<file path="config.mk">
export PLATFORM = ihp-sg13g2
export DESIGN_NAME = hex_keypad_scanner
export DESIGN_NICKNAME = d
export VERILOG_FILES = /design/src/rtl/hex_keypad_scanner.sv
export SDC_FILE = /design/constraint.sdc
export NUM_CORES = 1
export LEC_CHECK = 0
export BUFFER_PORTS_ARGS = -buffer_cell sg13g2_buf_2
export CORE_MARGIN = 25
export CORE_UTILIZATION = 30
export CTS_BUF_LIST = sg13g2_buf_4
export CTS_CLUSTER_SIZE = 4
export DETAILED_ROUTE_END_ITERATION = 6
export HOLD_SLACK_MARGIN = 0.02
export PLACE_DENSITY = 0.49
export SYNTH_ARGS = -nofsm -noshare
export SYNTH_HDL_FRONTEND = slang
export SYNTH_SLANG_ARGS = --single-unit
</file>
<file path="constraint.sdc">
create_clock -name clk_i -period 4.4 [get_ports clk_i]
set_input_delay 0.44 -clock clk_i [delete_from_list [all_inputs] [get_ports clk_i]]
set_output_delay 0.44 -clock clk_i [all_outputs]
set_load 0.02 [all_outputs]
</file>
<file path="src/rtl/hex_keypad_scanner.sv">
// hex_keypad_scanner: scans a 4x4 hex keypad one column at a time, debounces
// whole-matrix scan results and hands clean key presses to a consumer over a
// valid/ready handshake.
// Optional feature: define KEYPAD_REPEAT_EN to build the auto-repeat logic.
// Without it, each clean press yields exactly one event.
module hex_keypad_scanner #(
  parameter int CLOCKFREQ      = 100,   // MHz
  parameter int SCAN_US        = 1000,  // per-column dwell in us
  parameter int DEBOUNCE_SCANS = 4,
  parameter int REPEAT_SCANS   = 32
) (
  input  logic       clk_i,
  input  logic       rst_i,
  input  logic [3:0] row_i,
  output logic [3:0] col_o,
  output logic [3:0] key_o,
  output logic       key_valid_o,
  input  logic       key_ready_i,
  output logic       key_held_o,
  output logic       overrun_o
);

  localparam int DWELL_CYCLES = CLOCKFREQ * SCAN_US;
  localparam int DWELL_W      = $clog2(DWELL_CYCLES);
  localparam int SCAN_MAX     = (DEBOUNCE_SCANS > REPEAT_SCANS) ? DEBOUNCE_SCANS : REPEAT_SCANS;
  localparam int SCAN_W       = $clog2(SCAN_MAX + 1);

  localparam logic [DWELL_W-1:0] DWELL_LAST = DWELL_W'(DWELL_CYCLES - 1);
  localparam logic [SCAN_W-1:0]  DEB_MAX    = SCAN_W'(DEBOUNCE_SCANS);

  // Scan result classification
  localparam logic [1:0] RES_NONE   = 2'd0;
  localparam logic [1:0] RES_SINGLE = 2'd1;
  localparam logic [1:0] RES_MULTI  = 2'd2;

  logic [3:0]         row_meta, row_sync;
  logic [DWELL_W-1:0] dwell_cnt;
  logic [1:0]         col_idx;
  logic               dwell_last, scan_done;
  logic [3:0]         pressed_now;
  logic [11:0]        samp_q;       // pressed flags of columns 0..2, bit c*4+r
  logic [15:0]        scan_mat;
  logic [1:0]         res_kind;
  logic [3:0]         res_code;     // zero unless res_kind is SINGLE
  logic [1:0]         prev_kind, stable_kind;
  logic [3:0]         prev_code;
  logic [SCAN_W-1:0]  match_cnt, match_next;
  logic               becomes_stable, press_ev;
  logic               key_ev;
  logic [3:0]         ev_code;
  logic               xfer;

  // Key code for matrix position idx = column*4 + row
  function automatic logic [3:0] key_map(input logic [3:0] idx);
    case (idx)
      4'd0:  key_map = 4'h1;  4'd1:  key_map = 4'h4;  4'd2:  key_map = 4'h7;  4'd3:  key_map = 4'h0;
      4'd4:  key_map = 4'h2;  4'd5:  key_map = 4'h5;  4'd6:  key_map = 4'h8;  4'd7:  key_map = 4'hF;
      4'd8:  key_map = 4'h3;  4'd9:  key_map = 4'h6;  4'd10: key_map = 4'h9;  4'd11: key_map = 4'hE;
      4'd12: key_map = 4'hA;  4'd13: key_map = 4'hB;  4'd14: key_map = 4'hC;  default: key_map = 4'hD;
    endcase
  endfunction

  // Two-flop synchroniser for the asynchronous row lines, idle high
  always_ff @(posedge clk_i) begin
    // NOTE: state registers use non-blocking assignments so every flop samples
    // pre-edge values regardless of statement order.
    if (rst_i) begin
      row_meta <= 4'hF;
      row_sync <= 4'hF;
    end else begin
      row_meta <= row_i;
      row_sync <= row_meta;
    end
  end

  assign dwell_last  = (dwell_cnt == DWELL_LAST);
  assign scan_done   = dwell_last && (col_idx == 2'd3);
  assign pressed_now = ~row_sync;
  assign col_o       = ~(4'b0001 << col_idx);

  // Column dwell counter and column index stepping 0->1->2->3->0
  always_ff @(posedge clk_i) begin
    if (rst_i) begin
      dwell_cnt <= '0;
      col_idx   <= 2'd0;
    end else if (dwell_last) begin
      dwell_cnt <= '0;
      col_idx   <= col_idx + 2'd1;
    end else begin
      dwell_cnt <= dwell_cnt + 1'b1;
    end
  end

  // Capture rows of columns 0..2 on the last dwell cycle; column 3 is used live
  always_ff @(posedge clk_i) begin
    // NOTE: sample storage has no reset: every slot is rewritten before the
    // column-3 sample that consumes it, so reset would only add fan-out.
    if (dwell_last) begin
      case (col_idx)
        2'd0:    samp_q[3:0]  <= pressed_now;
        2'd1:    samp_q[7:4]  <= pressed_now;
        2'd2:    samp_q[11:8] <= pressed_now;
        default: ;
      endcase
    end
  end

  assign scan_mat = {pressed_now, samp_q};

  // Classify the full matrix as NONE, SINGLE(code) or MULTI
  always_comb begin
    logic seen, multi;
    logic [3:0] code;
    // NOTE: every always_comb output gets a default first so no path can
    // leave it unassigned and infer a latch.
    seen     = 1'b0;
    multi    = 1'b0;
    code     = 4'h0;
    res_kind = RES_NONE;
    res_code = 4'h0;
    for (int i = 0; i < 16; i++) begin
      if (scan_mat[i]) begin
        if (seen) multi = 1'b1;
        seen = 1'b1;
        code = key_map(4'(i));
      end
    end
    if (multi) begin
      res_kind = RES_MULTI;
    end else if (seen) begin
      res_kind = RES_SINGLE;
      res_code = code;
    end
  end

  // Next match count: saturating run length of identical scan results
  always_comb begin
    if ((res_kind != prev_kind) || (res_code != prev_code)) begin
      match_next = SCAN_W'(1);
    end else if (match_cnt == DEB_MAX) begin
      match_next = DEB_MAX;
    end else begin
      match_next = match_cnt + 1'b1;
    end
  end

  assign becomes_stable = (match_next == DEB_MAX);
  assign press_ev = scan_done && becomes_stable &&
                    (stable_kind == RES_NONE) && (res_kind == RES_SINGLE);
  assign key_held_o = (stable_kind == RES_SINGLE);

  // Debounce state: previous result, match counter, stable classification
  always_ff @(posedge clk_i) begin
    if (rst_i) begin
      prev_kind   <= RES_NONE;
      prev_code   <= 4'h0;
      match_cnt   <= '0;
      stable_kind <= RES_NONE;
    end else if (scan_done) begin
      prev_kind <= res_kind;
      prev_code <= res_code;
      match_cnt <= match_next;
      if (becomes_stable) stable_kind <= res_kind;
    end
  end

`ifdef KEYPAD_REPEAT_EN
  localparam logic [SCAN_W-1:0] REP_LAST = SCAN_W'(REPEAT_SCANS - 1);

  logic [3:0]        stable_code;
  logic [SCAN_W-1:0] rep_cnt;
  logic              rep_armed, stays, rep_ev;

  // Stable state is still the same SINGLE key after this scan
  assign stays = (stable_kind == RES_SINGLE) &&
                 !(becomes_stable && ((res_kind != RES_SINGLE) || (res_code != stable_code)));
  assign rep_ev  = scan_done && rep_armed && stays && (rep_cnt == REP_LAST);
  assign key_ev  = press_ev | rep_ev;
  assign ev_code = press_ev ? res_code : stable_code;

  // Repeat timer: armed by a press event, counts scans while the key stays held
  always_ff @(posedge clk_i) begin
    if (rst_i) begin
      stable_code <= 4'h0;
      rep_cnt     <= '0;
      rep_armed   <= 1'b0;
    end else if (scan_done) begin
      if (becomes_stable) stable_code <= res_code;
      if (press_ev) begin
        rep_armed <= 1'b1;
        rep_cnt   <= '0;
      end else if (!stays) begin
        rep_armed <= 1'b0;
        rep_cnt   <= '0;
      end else if (rep_cnt == REP_LAST) begin
        rep_cnt <= '0;
      end else begin
        rep_cnt <= rep_cnt + 1'b1;
      end
    end
  end
`else
  assign key_ev  = press_ev;
  assign ev_code = res_code;
`endif

  assign xfer = key_valid_o && key_ready_i;

  // Output holding register with valid/ready handshake and overrun detection
  always_ff @(posedge clk_i) begin
    if (rst_i) begin
      key_o       <= 4'h0;
      key_valid_o <= 1'b0;
      overrun_o   <= 1'b0;
    end else begin
      overrun_o <= 1'b0;
      if (key_ev) begin
        if (!key_valid_o || xfer) begin
          key_o       <= ev_code;
          key_valid_o <= 1'b1;
        end else begin
          overrun_o <= 1'b1;
        end
      end else if (xfer) begin
        key_valid_o <= 1'b0;
      end
    end
  end

endmodule

</file>
==> results of run 1 <==
stage by stage:
step	utilization [%]	hold WS (ps)
after floorplan	-	266
after global placement	34.0	271
after detailed placement	34.0	271
after CTS	35.5	284
after global routing	35.5	284
final	35.5	283
cells in the mapped netlist, drive strengths merged:
cell type / instances / area, sq um
mux2: 10 / 181
nand4: 12 / 131
nor2b: 10 / 90.7
a21oi: 16 / 161
nand3b: 2 / 25.4
or4: 3 / 43.5
and4: 6 / 87.1
nand2: 37 / 269
inv: 19 / 103
dfrbpq: 59 / 2890
nor4: 4 / 54.4
nand3: 10 / 90.7
nand2b: 11 / 111
or3: 2 / 25.4
and2: 11 / 102
nor2: 46 / 337
or2: 16 / 145
a22oi: 2 / 21.7
tiehi: 1 / 7.26
nor3: 15 / 143
xor2: 9 / 131
o21ai: 30 / 272
buf: 11 / 85.3
a21o: 3 / 38.1
a221oi: 6 / 87.1
xnor2: 13 / 189
and3: 3 / 38.1
layout make-up:
| class | instances | share of cell area [%] |
|---|---|---|
| Clock buffer | 17 | 3.67 |
| Clock inverter | 5 | 0.405 |
| Inverter | 19 | 1.54 |
| Multi-Input combinational cell | 277 | 41.3 |
| Sequential cell | 59 | 43.0 |
| Tie cell | 59 | 6.37 |
| Timing Repair Buffer | 30 | 3.70 |
cell usage in the layout (no fill, tap or decap), types with 9 or more instances in the layout:
cell / count
buf_1: 13
inv_1: 24
tiehi: 59
buf_2: 17
nand3_1: 10
o21ai_1: 30
nand2_1: 37
nand4_1: 12
xnor2_1: 13
nor3_1: 14
or2_1: 16
and2_1: 10
a21oi_1: 13
nand2b_1: 9
nor2_1: 45
nor2b_1: 10
buf_4: 17
mux2_1: 10
dfrbpq_1: 59
xor2_1: 9
state kept, by name, indices dropped and copies added (netlist names):
register and cells:
dwell_cnt 17, samp_q 12, match_cnt 6, key_o 4, prev_code 4, row_meta 4
row_sync 4, col_idx 2, prev_kind 2, stable_kind 2, key_valid_o 1, overrun_o 1
kinds of logic (layout without fill, tap and decap cells):
| kind of cell | count (synthesis) | in the layout | share of synthesized area (%) |
|---|---|---|---|
| XOR/XNOR | 22 | 22 | 5.45 |
| other | 1 | 59 | 0.124 |
| multiplexers | 10 | 10 | 3.10 |
| AND/OR/NAND/NOR | 188 | 188 | 28.9 |
| AO/OA/AOI/OAI | 57 | 57 | 9.91 |
| buffers and inverters | 30 | 71 | 3.22 |
| flip-flops | 59 | 59 | 49.3 |
layer usage:
metal | part of all wire [%] | vias to the layer above | track usage (%)
Metal1 | - | 1439 | -
Metal2 | 57 | 1153 | 9.57
Metal3 | 42 | 28 | 5.93
Metal4 | 1.2 | 0 | 0
Metal5 | 0 | - | 0
how the worst max path moves through the flow:
| stage | startpoint | endpoint | slack [ps] | cells after the start |
|---|---|---|---|---|
| after global placement | samp_q[8] | stable_kind[0] | 2200 | 11 |
| final | samp_q[8] | stable_kind[1] | 2180 | 11 |
| after detailed placement | samp_q[3] | stable_kind[0] | 2200 | 11 |
| after floorplan | samp_q[3] | key_o[0] | 2540 | 11 |
| after global routing | samp_q[4] | stable_kind[1] | 1940 | 11 |
| after CTS | samp_q[3] | stable_kind[0] | 2160 | 11 |
power breakdown:
group          total, uW  internal, uW  switching (uW)
sequential           727           723            3.39
clock                277           143             133
combinational       43.4          13.7            29.7
total               1050           881             166
worst reg2reg max path: stages (launching register included):
cell and delay (ps):
dfrbpq_1 240, or4_1 250, or4_1 240, o21ai_1 140, o21ai_1 90, a21oi_2 100
buf_1 190, nand2b_2 150, a22oi_1 130, buf_1 190, and4_1 230, mux2_1 170
==> results.py, run 1 <==
metrics = {
    "clock_network": {
        "cts-root-buf": "buf_4",
        "htree_num_levels": 4,
        "cts_sinks": 59,
        "cts_max_path_buffers": 2,
        "clkSlewWorstSetupHoldPaths_ps": 40,
        "cts_resized": 0,
        "cts_tree": "built",
        "insertion_delay_ps": 280,
        "cts_hold_buf": 0,
        "postCtsSetupBuffers": 0,
        "cts_buffers": 17,
    },
    "placed_design": {
        "placed_cell_area_sq_mm": 0.00644,
        "dp_hpwl_mm": 7.34,
        "pre_cts_ws_ps": 2200,
        "dp_cells": 444,
        "routabilityCongestion": 0.460,
        "io_buffer_count": 17,
    },
    "floorplanning": {
        "die_x_um": 190,
        "die_y_um": 190,
        "coreArea_sq_mm": 0.0189,
        "tap_cells": 0,
        "die_area_sq_mm": 0.0360,
        "io_pins": 18,
        "initial_core_util_pct": 30.9,
        "num_rows": 36,
    },
    "layout": {
        "antenna_cells": 0,
        "fin_area_sq_mm": 0.00672,
        "layout.nets": 470,
        "syn2layout_area_growth_pct": 14.6,
        "layoutNonFillerInstCount": 466,
        "multi_input_area_sq_mm": 0.00277,
        "fill_cells": 1276,
        "layout-drive-gt1-share_pct": 9.23,
        "regArea_sq_mm": 0.00289,
    },
    "global_route": {
        "grt_pass1_vias": 2666,
        "antenna_found_initial": 0,
        "grt_overflow": 0,
        "grt_max_degree": 17,
        "grt_first_pass_wirelength_mm": 15.8,
        "globalRouteTotalUtil_pct": 3.78,
    },
    "timing": {
        "fin_crit_ps": 2220,
        "drv_slew": 0,
        "rsz0062_at_grt": "false",
        "max_freq_mhz": 451,
        "finalSetupTns_ps": 0,
        "fin_skew_ps": 6.40,
        "post-route-period-util_pct": 50.4,
        "setup_viol": 0,
        "drv_fanout": 1,
        "fin_ws_ps": 2180,
        "hold_viol": 0,
        "tightest_slew_ps": 303,
        "maxSlewHeadroom_pct": 87.9,
    },
    "drt": {
        "routed_via_density": 5.62,
        "wl_metal4_um": 117,
        "final_antenna_net_count": 0,
        "drt-initial-drc-count": 98,
        "wl_metal2_mm": 5.50,
        "wl_metal3_mm": 4.06,
        "wl_per_cell_um": 20.8,
        "remaining_drc_errors": 0,
        "firstDrtPassIters": 4,
        "totalWireLength_mm": 9.68,
        "vias": 2620,
    },
    "pwr": {
        "power_density_mw_per_mm2": 156,
        "ir_worst_vdd_uv": 740,
        "p_leak_uw": 0.778,
        "power_uw": 1050,
    },
    "status": {
        "failed_checks": "max-fanout violations",
        "status": "complete, but fails checks",
    },
    "synthesis": {
        "syn_inst": 367,
        "syn_area_sq_mm": 0.00586,
        "yosysWarnings": 1,
        "seq_area_frac_synth_pct": 49.3,
        "yosysUniqueCellTypes": 34,
        "postSynthAreaPerCell_sq_um": 16.0,
        "synth_seq_cells": 59,
    },
    "min_path": {
        "hold_end": "row_sync[3]",
        "worstHoldPathCells": 1,
        "min_from": "row_meta[3]",
        "worstHoldPathType": "flop to flop",
    },
    "critical_path": {
        "r2r_end": "stable_kind[1]",
        "critPathMaxFanout": 8,
        "worstPathArrival_ps": 2380,
        "cp_top_family": "simple AND/OR/NAND/NOR gates",
        "reg2reg_setup_slack_ps": 2180,
        "critPathRequiredTime_ps": 4560,
        "worst_setup_path_end_kind": "flop",
        "path_buf_inv": 2,
        "r2r_start": "samp_q[8]",
        "cp_slowest_cell": "or4_1",
        "critPathMaxStageDelay_ps": 250,
        "startpoint_type": "flop",
        "cp_cell_sequence": "or4_1 > or4_1 > o21ai_1 > o21ai_1 > a21oi_2 > buf_1 > nand2b_2 > a22oi_1 > buf_1 > and4_1 > mux2_1",
        "crit_type": "flop to flop",
        "rr_worst_depth": 11,
    },
    "job": {
        "maxCapViolCount": 0,
    },
}
Power figures use the tool's default switching activity.
==> run 2, diff against run 1 <==
--- a/config.mk
+++ b/config.mk
@@ -5,6 +5,7 @@
 export SDC_FILE = /design/constraint.sdc
 export NUM_CORES = 1
 export LEC_CHECK = 0
+export ABC_AREA = 1
 export BUFFER_PORTS_ARGS = -buffer_cell sg13g2_buf_2
 export CORE_MARGIN = 25
 export CORE_UTILIZATION = 30
==> constraint.sdc (replaced) <==
create_clock -name clk_i -period 2.2 [get_ports clk_i]
set_input_delay 0.22 -clock clk_i [delete_from_list [all_inputs] [get_ports clk_i]]
set_output_delay 0.22 -clock clk_i [all_outputs]
set_load 0.02 [all_outputs]
==> results.py, run 2 <==
metrics = {
    "status": {
        "status": "complete, but fails checks",
        "failed_checks": "max-fanout violations",
    },
    "global_route": {
        "grt_pass1_vias": 2659,
        "grt_overflow": 0,
        "grt_max_degree": 17,
        "globalRouteTotalUtil_pct": 3.99,
        "antenna_found_initial": 0,
        "grt_first_pass_wirelength_mm": 15.5,
    },
    "synthesis": {
        "postSynthAreaPerCell_sq_um": 14.4,
        "synth_seq_cells": 59,
        "syn_inst": 390,
        "syn_area_sq_mm": 0.00561,
        "yosysWarnings": 1,
        "synth_largest_area_cell": "dfrbpq_1",
        "synth_top_area_share_pct": 51.5,
        "seq_area_frac_synth_pct": 51.5,
        "ys.flop_type": "dfrbpq_1",
        "synth_most_common_cell": "nand2_1",
        "yosys-top-cells-area": "dfrbpq_1, nand2_1, nor2_1",
        "synth_common_cells": "nand2_1, dfrbpq_1, inv_1, nor2_1, o21ai_1",
        "yosysUniqueCellTypes": 25,
    },
    "critical_path": {
        "worst_setup_path_end_kind": "flop",
        "crit_top_cell": "nand2_1",
        "critPathMaxFanout": 4,
        "critPathMaxStageDelay_ps": 210,
        "cp_slowest_cell": "dfrbpq_1",
        "worstPathArrival_ps": 2150,
        "startpoint_type": "flop",
        "reg2reg_setup_slack_ps": 210,
        "cp_cell_sequence": "inv_1 > nand2_1 > or2_1 > a21oi_1 > a21oi_1 > nand2_1 > nand2_2 > nand2_1 > nand2_2 > nor2b_2 > xnor2_1 > nor2_2 > nand3_1 > nor3_2 > buf_2 > nand3_1 > nand2_1 > nor2b_2",
        "crit_type": "flop to flop",
        "critPathRequiredTime_ps": 2360,
    },
    "layout": {
        "final_cell_mix": "nand2_1, dfrbpq_1, tiehi",
        "utilization_pct": 36.2,
        "layoutNonFillerInstCount": 493,
        "fill_cells": 1217,
        "layout.nets": 497,
        "syn2layout_area_growth_pct": 16.2,
        "multi_input_area_sq_mm": 0.00243,
        "final_common_cell": "nand2_1",
        "layout-drive-gt1-share_pct": 13.6,
        "top_register": "dwell_cnt",
        "antenna_cells": 0,
        "largest_reg_flops": 17,
        "regArea_sq_mm": 0.00289,
        "reg_top3": "dwell_cnt x17, samp_q x12, match_cnt x6",
    },
    "pwr": {
        "ir_worst_vdd_uv": 2940,
        "pwr-share-seq_pct": 69.8,
        "comb_power_share_pct": 3.5,
        "clock_power_share_pct": 26.7,
        "switching_share_pct": 15.4,
        "power_density_mw_per_mm2": 318,
        "p_sw_uw": 320,
        "p_int_uw": 1750,
        "p_leak_uw": 0.730,
    },
    "floorplanning": {
        "io_pins": 18,
        "die_x_um": 187,
        "die_y_um": 187,
        "tap_cells": 0,
        "initial_core_util_pct": 31.1,
        "coreArea_sq_mm": 0.0180,
        "num_rows": 35,
        "die_area_sq_mm": 0.0349,
    },
    "clock_network": {
        "insertion_delay_ps": 280,
        "clkSlewWorstSetupHoldPaths_ps": 40,
        "cts_buffers": 17,
        "cts-root-buf": "buf_4",
        "cts_max_path_buffers": 2,
        "htree_num_levels": 4,
        "cts_sinks": 59,
        "cts_tree": "built",
    },
    "job": {
        "maxCapViolCount": 0,
    },
    "drt": {
        "totalWireLength_mm": 9.43,
        "vias": 2588,
        "routed_via_density": 5.25,
        "remaining_drc_errors": 0,
        "wl_per_cell_um": 19.1,
        "firstDrtPassIters": 4,
        "final_antenna_net_count": 0,
        "drt-initial-drc-count": 136,
    },
    "timing": {
        "hold_viol": 0,
        "tightest_slew_ps": 254,
        "maxSlewHeadroom_pct": 89.9,
        "holdWs_ps": 103,
        "post-route-period-util_pct": 90.5,
        "setup_viol": 0,
        "drv_slew": 0,
        "max_freq_mhz": 502,
        "drv_fanout": 1,
        "fin_crit_ps": 1990,
        "fin_skew_ps": 5.81,
    },
    "placed_design": {
        "routabilityCongestion": 0.441,
        "dp_hpwl_mm": 7.30,
        "dp_cells": 469,
        "io_buffer_count": 17,
    },
    "min_path": {
        "worstHoldPathType": "primary input to flop",
    },
}
## run 2: timing repair
item,4_1_cts,5_1_grt
setup buffers,0,2
endpoints found under the hold margin,0,0
hold buffers,0,0
endpoints found under the setup margin,0,6
gates resized for setup,0,4
## run 2: power by group through the flow
stage | logic (uW) | registers (uW) | clock network [uW]
after detailed placement | 71.5 | 1470 | 0
after global placement | 71.2 | 1470 | 0
after global routing | 83.4 | 1450 | 623
after CTS | 71.8 | 1450 | 579
after floorplan | 51.2 | 1470 | 0
final | 72.3 | 1450 | 554
## run 2: final timing paths
check / from / endpoint / cells past startpoint
hold / removal: row_i[0] / row_meta[0] / 2
setup reg to reg: samp_q[8] / key_o[2] / 18
setup / recovery: samp_q[8] / key_o[2] / 18
hold reg to reg: row_meta[2] / row_sync[2] / 1
## run 2: cells by family after synthesis
logic type / Yosys count / share of synthesized area [%]
simple gates: 226 / 34.1
flops: 59 / 51.5
buf+inv: 53 / 5.27
compound gates: 44 / 7.21
xor+xnor: 7 / 1.81
other cells: 1 / 0.129
## run 2: final cells by class
| class | count | share of cell area [%] |
|---|---|---|
| Sequential cell | 59 | 44.3 |
| Tie cell | 59 | 6.57 |
| Inverter | 50 | 4.20 |
| Clock inverter | 5 | 0.417 |
| Multi-Input combinational cell | 277 | 37.3 |
| Timing Repair Buffer | 26 | 3.39 |
| Clock buffer | 17 | 3.78 |
## run 2: worst max-delay path: cells and delay by family, from the launching register on
kind | cells | cell delay (ps)
simple gates | 13 | 1210
buf+inv | 2 | 190
xor+xnor | 1 | 100
flops | 1 | 210
compound gates | 2 | 200
## run 2: layer usage
| layer | part of all wire [%] | vias up | wire length [um] | track usage (%) |
|---|---|---|---|---|
| Metal4 | 2.3 | 4 | 216 | 0 |
| Metal5 | 0.11 | - | 10 | 0 |
| Metal3 | 44 | 36 | 4120 | 6.64 |
| Metal2 | 54 | 1111 | 5080 | 9.65 |
| Metal1 | - | 1437 | - | - |
## run 2: metrics by stage
stage	TNS (ps)	power, uW	setup WS [ps]	instance area (sq um)
after floorplan	0	1520	464	6030
after CTS	0	2100	137	6490
after detailed placement	0	1540	160	6220
after global placement	0	1540	198	6220
after global routing	-18.2	2150	-12.0	6520
final	0	2080	210	6520
==> run 3, diff against run 2 <==
--- a/config.mk
+++ b/config.mk
@@ -5,7 +5,6 @@
 export SDC_FILE = /design/constraint.sdc
 export NUM_CORES = 1
 export LEC_CHECK = 0
-export ABC_AREA = 1
 export BUFFER_PORTS_ARGS = -buffer_cell sg13g2_buf_2
 export CORE_MARGIN = 25
 export CORE_UTILIZATION = 30
==> results.py, run 3 (synthesized netlist as in run 1, its figures left out) <==
metrics = {
    "drt": {
        "drt-initial-drc-count": 93,
        "wl_per_cell_um": 20.8,
        "routed_via_density": 5.60,
        "firstDrtPassIters": 4,
        "wl_metal4_um": 265,
        "totalWireLength_mm": 9.96,
        "wl_metal2_mm": 5.59,
        "remaining_drc_errors": 0,
        "wl_metal3_mm": 4.11,
        "vias": 2677,
        "final_antenna_net_count": 0,
    },
    "floorplanning": {
        "die_y_um": 190,
        "coreArea_sq_mm": 0.0189,
        "tap_cells": 0,
        "initial_core_util_pct": 30.9,
        "io_pins": 18,
        "die_x_um": 190,
        "num_rows": 36,
        "die_area_sq_mm": 0.0360,
    },
    "critical_path": {
        "crit_type": "flop to flop",
        "worst_setup_path_end_kind": "flop",
        "worstPathArrival_ps": 2150,
        "startpoint_type": "flop",
        "critPathRequiredTime_ps": 2350,
        "critPathMaxFanout": 8,
    },
    "global_route": {
        "grt_max_degree": 17,
        "antenna_found_initial": 0,
        "globalRouteTotalUtil_pct": 4.01,
        "grt_pass1_vias": 2712,
        "grt_overflow": 0,
        "grt_first_pass_wirelength_mm": 16.6,
    },
    "timing": {
        "maxSlewHeadroom_pct": 89.2,
        "max_freq_mhz": 499,
        "post-route-period-util_pct": 91.1,
        "fin_crit_ps": 2000,
        "setup_viol": 0,
        "fin_skew_ps": 8.50,
        "drv_slew": 0,
        "tightest_slew_ps": 271,
        "finalSetupTns_ps": 0,
        "drv_fanout": 1,
        "hold_viol": 0,
    },
    "clock_network": {
        "cts_tree": "built",
        "cts_buffers": 17,
        "cts-root-buf": "buf_4",
        "insertion_delay_ps": 290,
        "cts_max_path_buffers": 2,
        "clkSlewWorstSetupHoldPaths_ps": 40,
        "htree_num_levels": 4,
        "cts_sinks": 59,
    },
    "pwr": {
        "p_int_uw": 1760,
        "switching_share_pct": 16.2,
        "power_density_mw_per_mm2": 309,
        "ir_worst_vdd_uv": 3010,
        "clock_power_share_pct": 26.7,
        "p_leak_uw": 0.773,
        "pwr-share-seq_pct": 69.0,
        "power_uw": 2100,
        "comb_power_share_pct": 4.3,
        "p_sw_uw": 341,
    },
    "layout": {
        "top_register": "dwell_cnt",
        "largest_reg_flops": 17,
        "final_cell_mix": "dfrbpq_1, tiehi, nor2_1",
        "layoutNonFillerInstCount": 478,
        "layout-drive-gt1-share_pct": 9.41,
        "syn2layout_area_growth_pct": 16.3,
        "antenna_cells": 0,
        "layout.nets": 482,
        "fin_area_sq_mm": 0.00681,
        "reg_top3": "dwell_cnt x17, samp_q x12, match_cnt x6",
    },
    "status": {
        "status": "complete, but fails checks",
        "failed_checks": "max-fanout violations",
    },
    "placed_design": {
        "dp_hpwl_mm": 7.58,
        "dp_cells": 453,
        "placed_cell_area_sq_mm": 0.00651,
        "routabilityCongestion": 0.461,
        "io_buffer_count": 17,
    },
    "min_path": {
        "worstHoldPathType": "primary input to flop",
    },
    "job": {
        "maxCapViolCount": 0,
    },
}
## run 3: changes by cell type in the layout (fill, tap and decap cells not counted), sizes merged, moves of 9 or more
cell,previous run,this run
buf,43,59
xnor2,4,13
nor3,29,15
mux2,0,10
nand2,95,37
or2,2,16
and2,2,11
inv,55,24
## run 3: cell type report
| class | count | area (sq um) |
|---|---|---|
| fillers | 1283 | 12100 |
| flip-flops and latches | 59 | 2890 |
| multi-input cells | 277 | 2780 |
| tie cells | 59 | 428 |
| repair buffers | 42 | 337 |
| clock buffers | 17 | 247 |
| inverters | 19 | 103 |
| clock inverters | 5 | 27.2 |
## run 3: routing by layer
layer   vias to the layer above  part of all wire, %  track usage [%]
Metal5                        -                    0                0
Metal4                        0                  2.7                0
Metal3                       49                   41             6.04
Metal2                     1171                   56             10.5
Metal1                     1457                    -                -
## run 3: power by group through the flow
stage | logic [uW] | registers, uW | clock network (uW)
finish | 90.8 | 1450 | 562
global route | 104 | 1450 | 639
CTS | 88.0 | 1450 | 591
detailed placement | 87.6 | 1470 | 0
global placement | 87.0 | 1470 | 0
floorplan | 63.7 | 1470 | 0
## run 3: path summary, 6_finish.rpt
kind / depth (start not counted) / slack (ps) / startpoint / end
worst max-delay path: 10 / 200 / samp_q[3] / match_cnt[2]
worst min-delay path: 2 / 100 / row_i[0] / row_meta[0]
worst max register to register: 10 / 200 / samp_q[3] / match_cnt[2]
worst min register to register: 1 / 280 / row_meta[0] / row_sync[0]
## run 3: critical path, stage by stage, from the launching register on
cell and delay [ps]:
dfrbpq_1 250, or4_1 260, or4_1 210, o21ai_1 150
o21ai_1 90, a21oi_2 160, nand2_1 190, a21oi_2 130
buf_1 150, nand4_1 180, o21ai_1 120
## run 3: timing repair
| item | in CTS | in global routing |
|---|---|---|
| endpoints found under the hold margin | 0 | 0 |
| setup buffers | 0 | 3 |
| resized for setup | 0 | 2 |
| endpoints found under the setup margin | 0 | 3 |
| hold buffers | 0 | 0 |
## run 3: metrics by stage
step / utilization [%] / worst slack [ps] / hold WS [ps]
floorplan: - / 345 / 266
finish: 36.0 / 196 / 103
global route: 36.0 / -0.953 / 65.5
detailed placement: 34.4 / 189 / 272
global placement: 34.4 / 249 / 271
CTS: 35.8 / 171 / 88.0
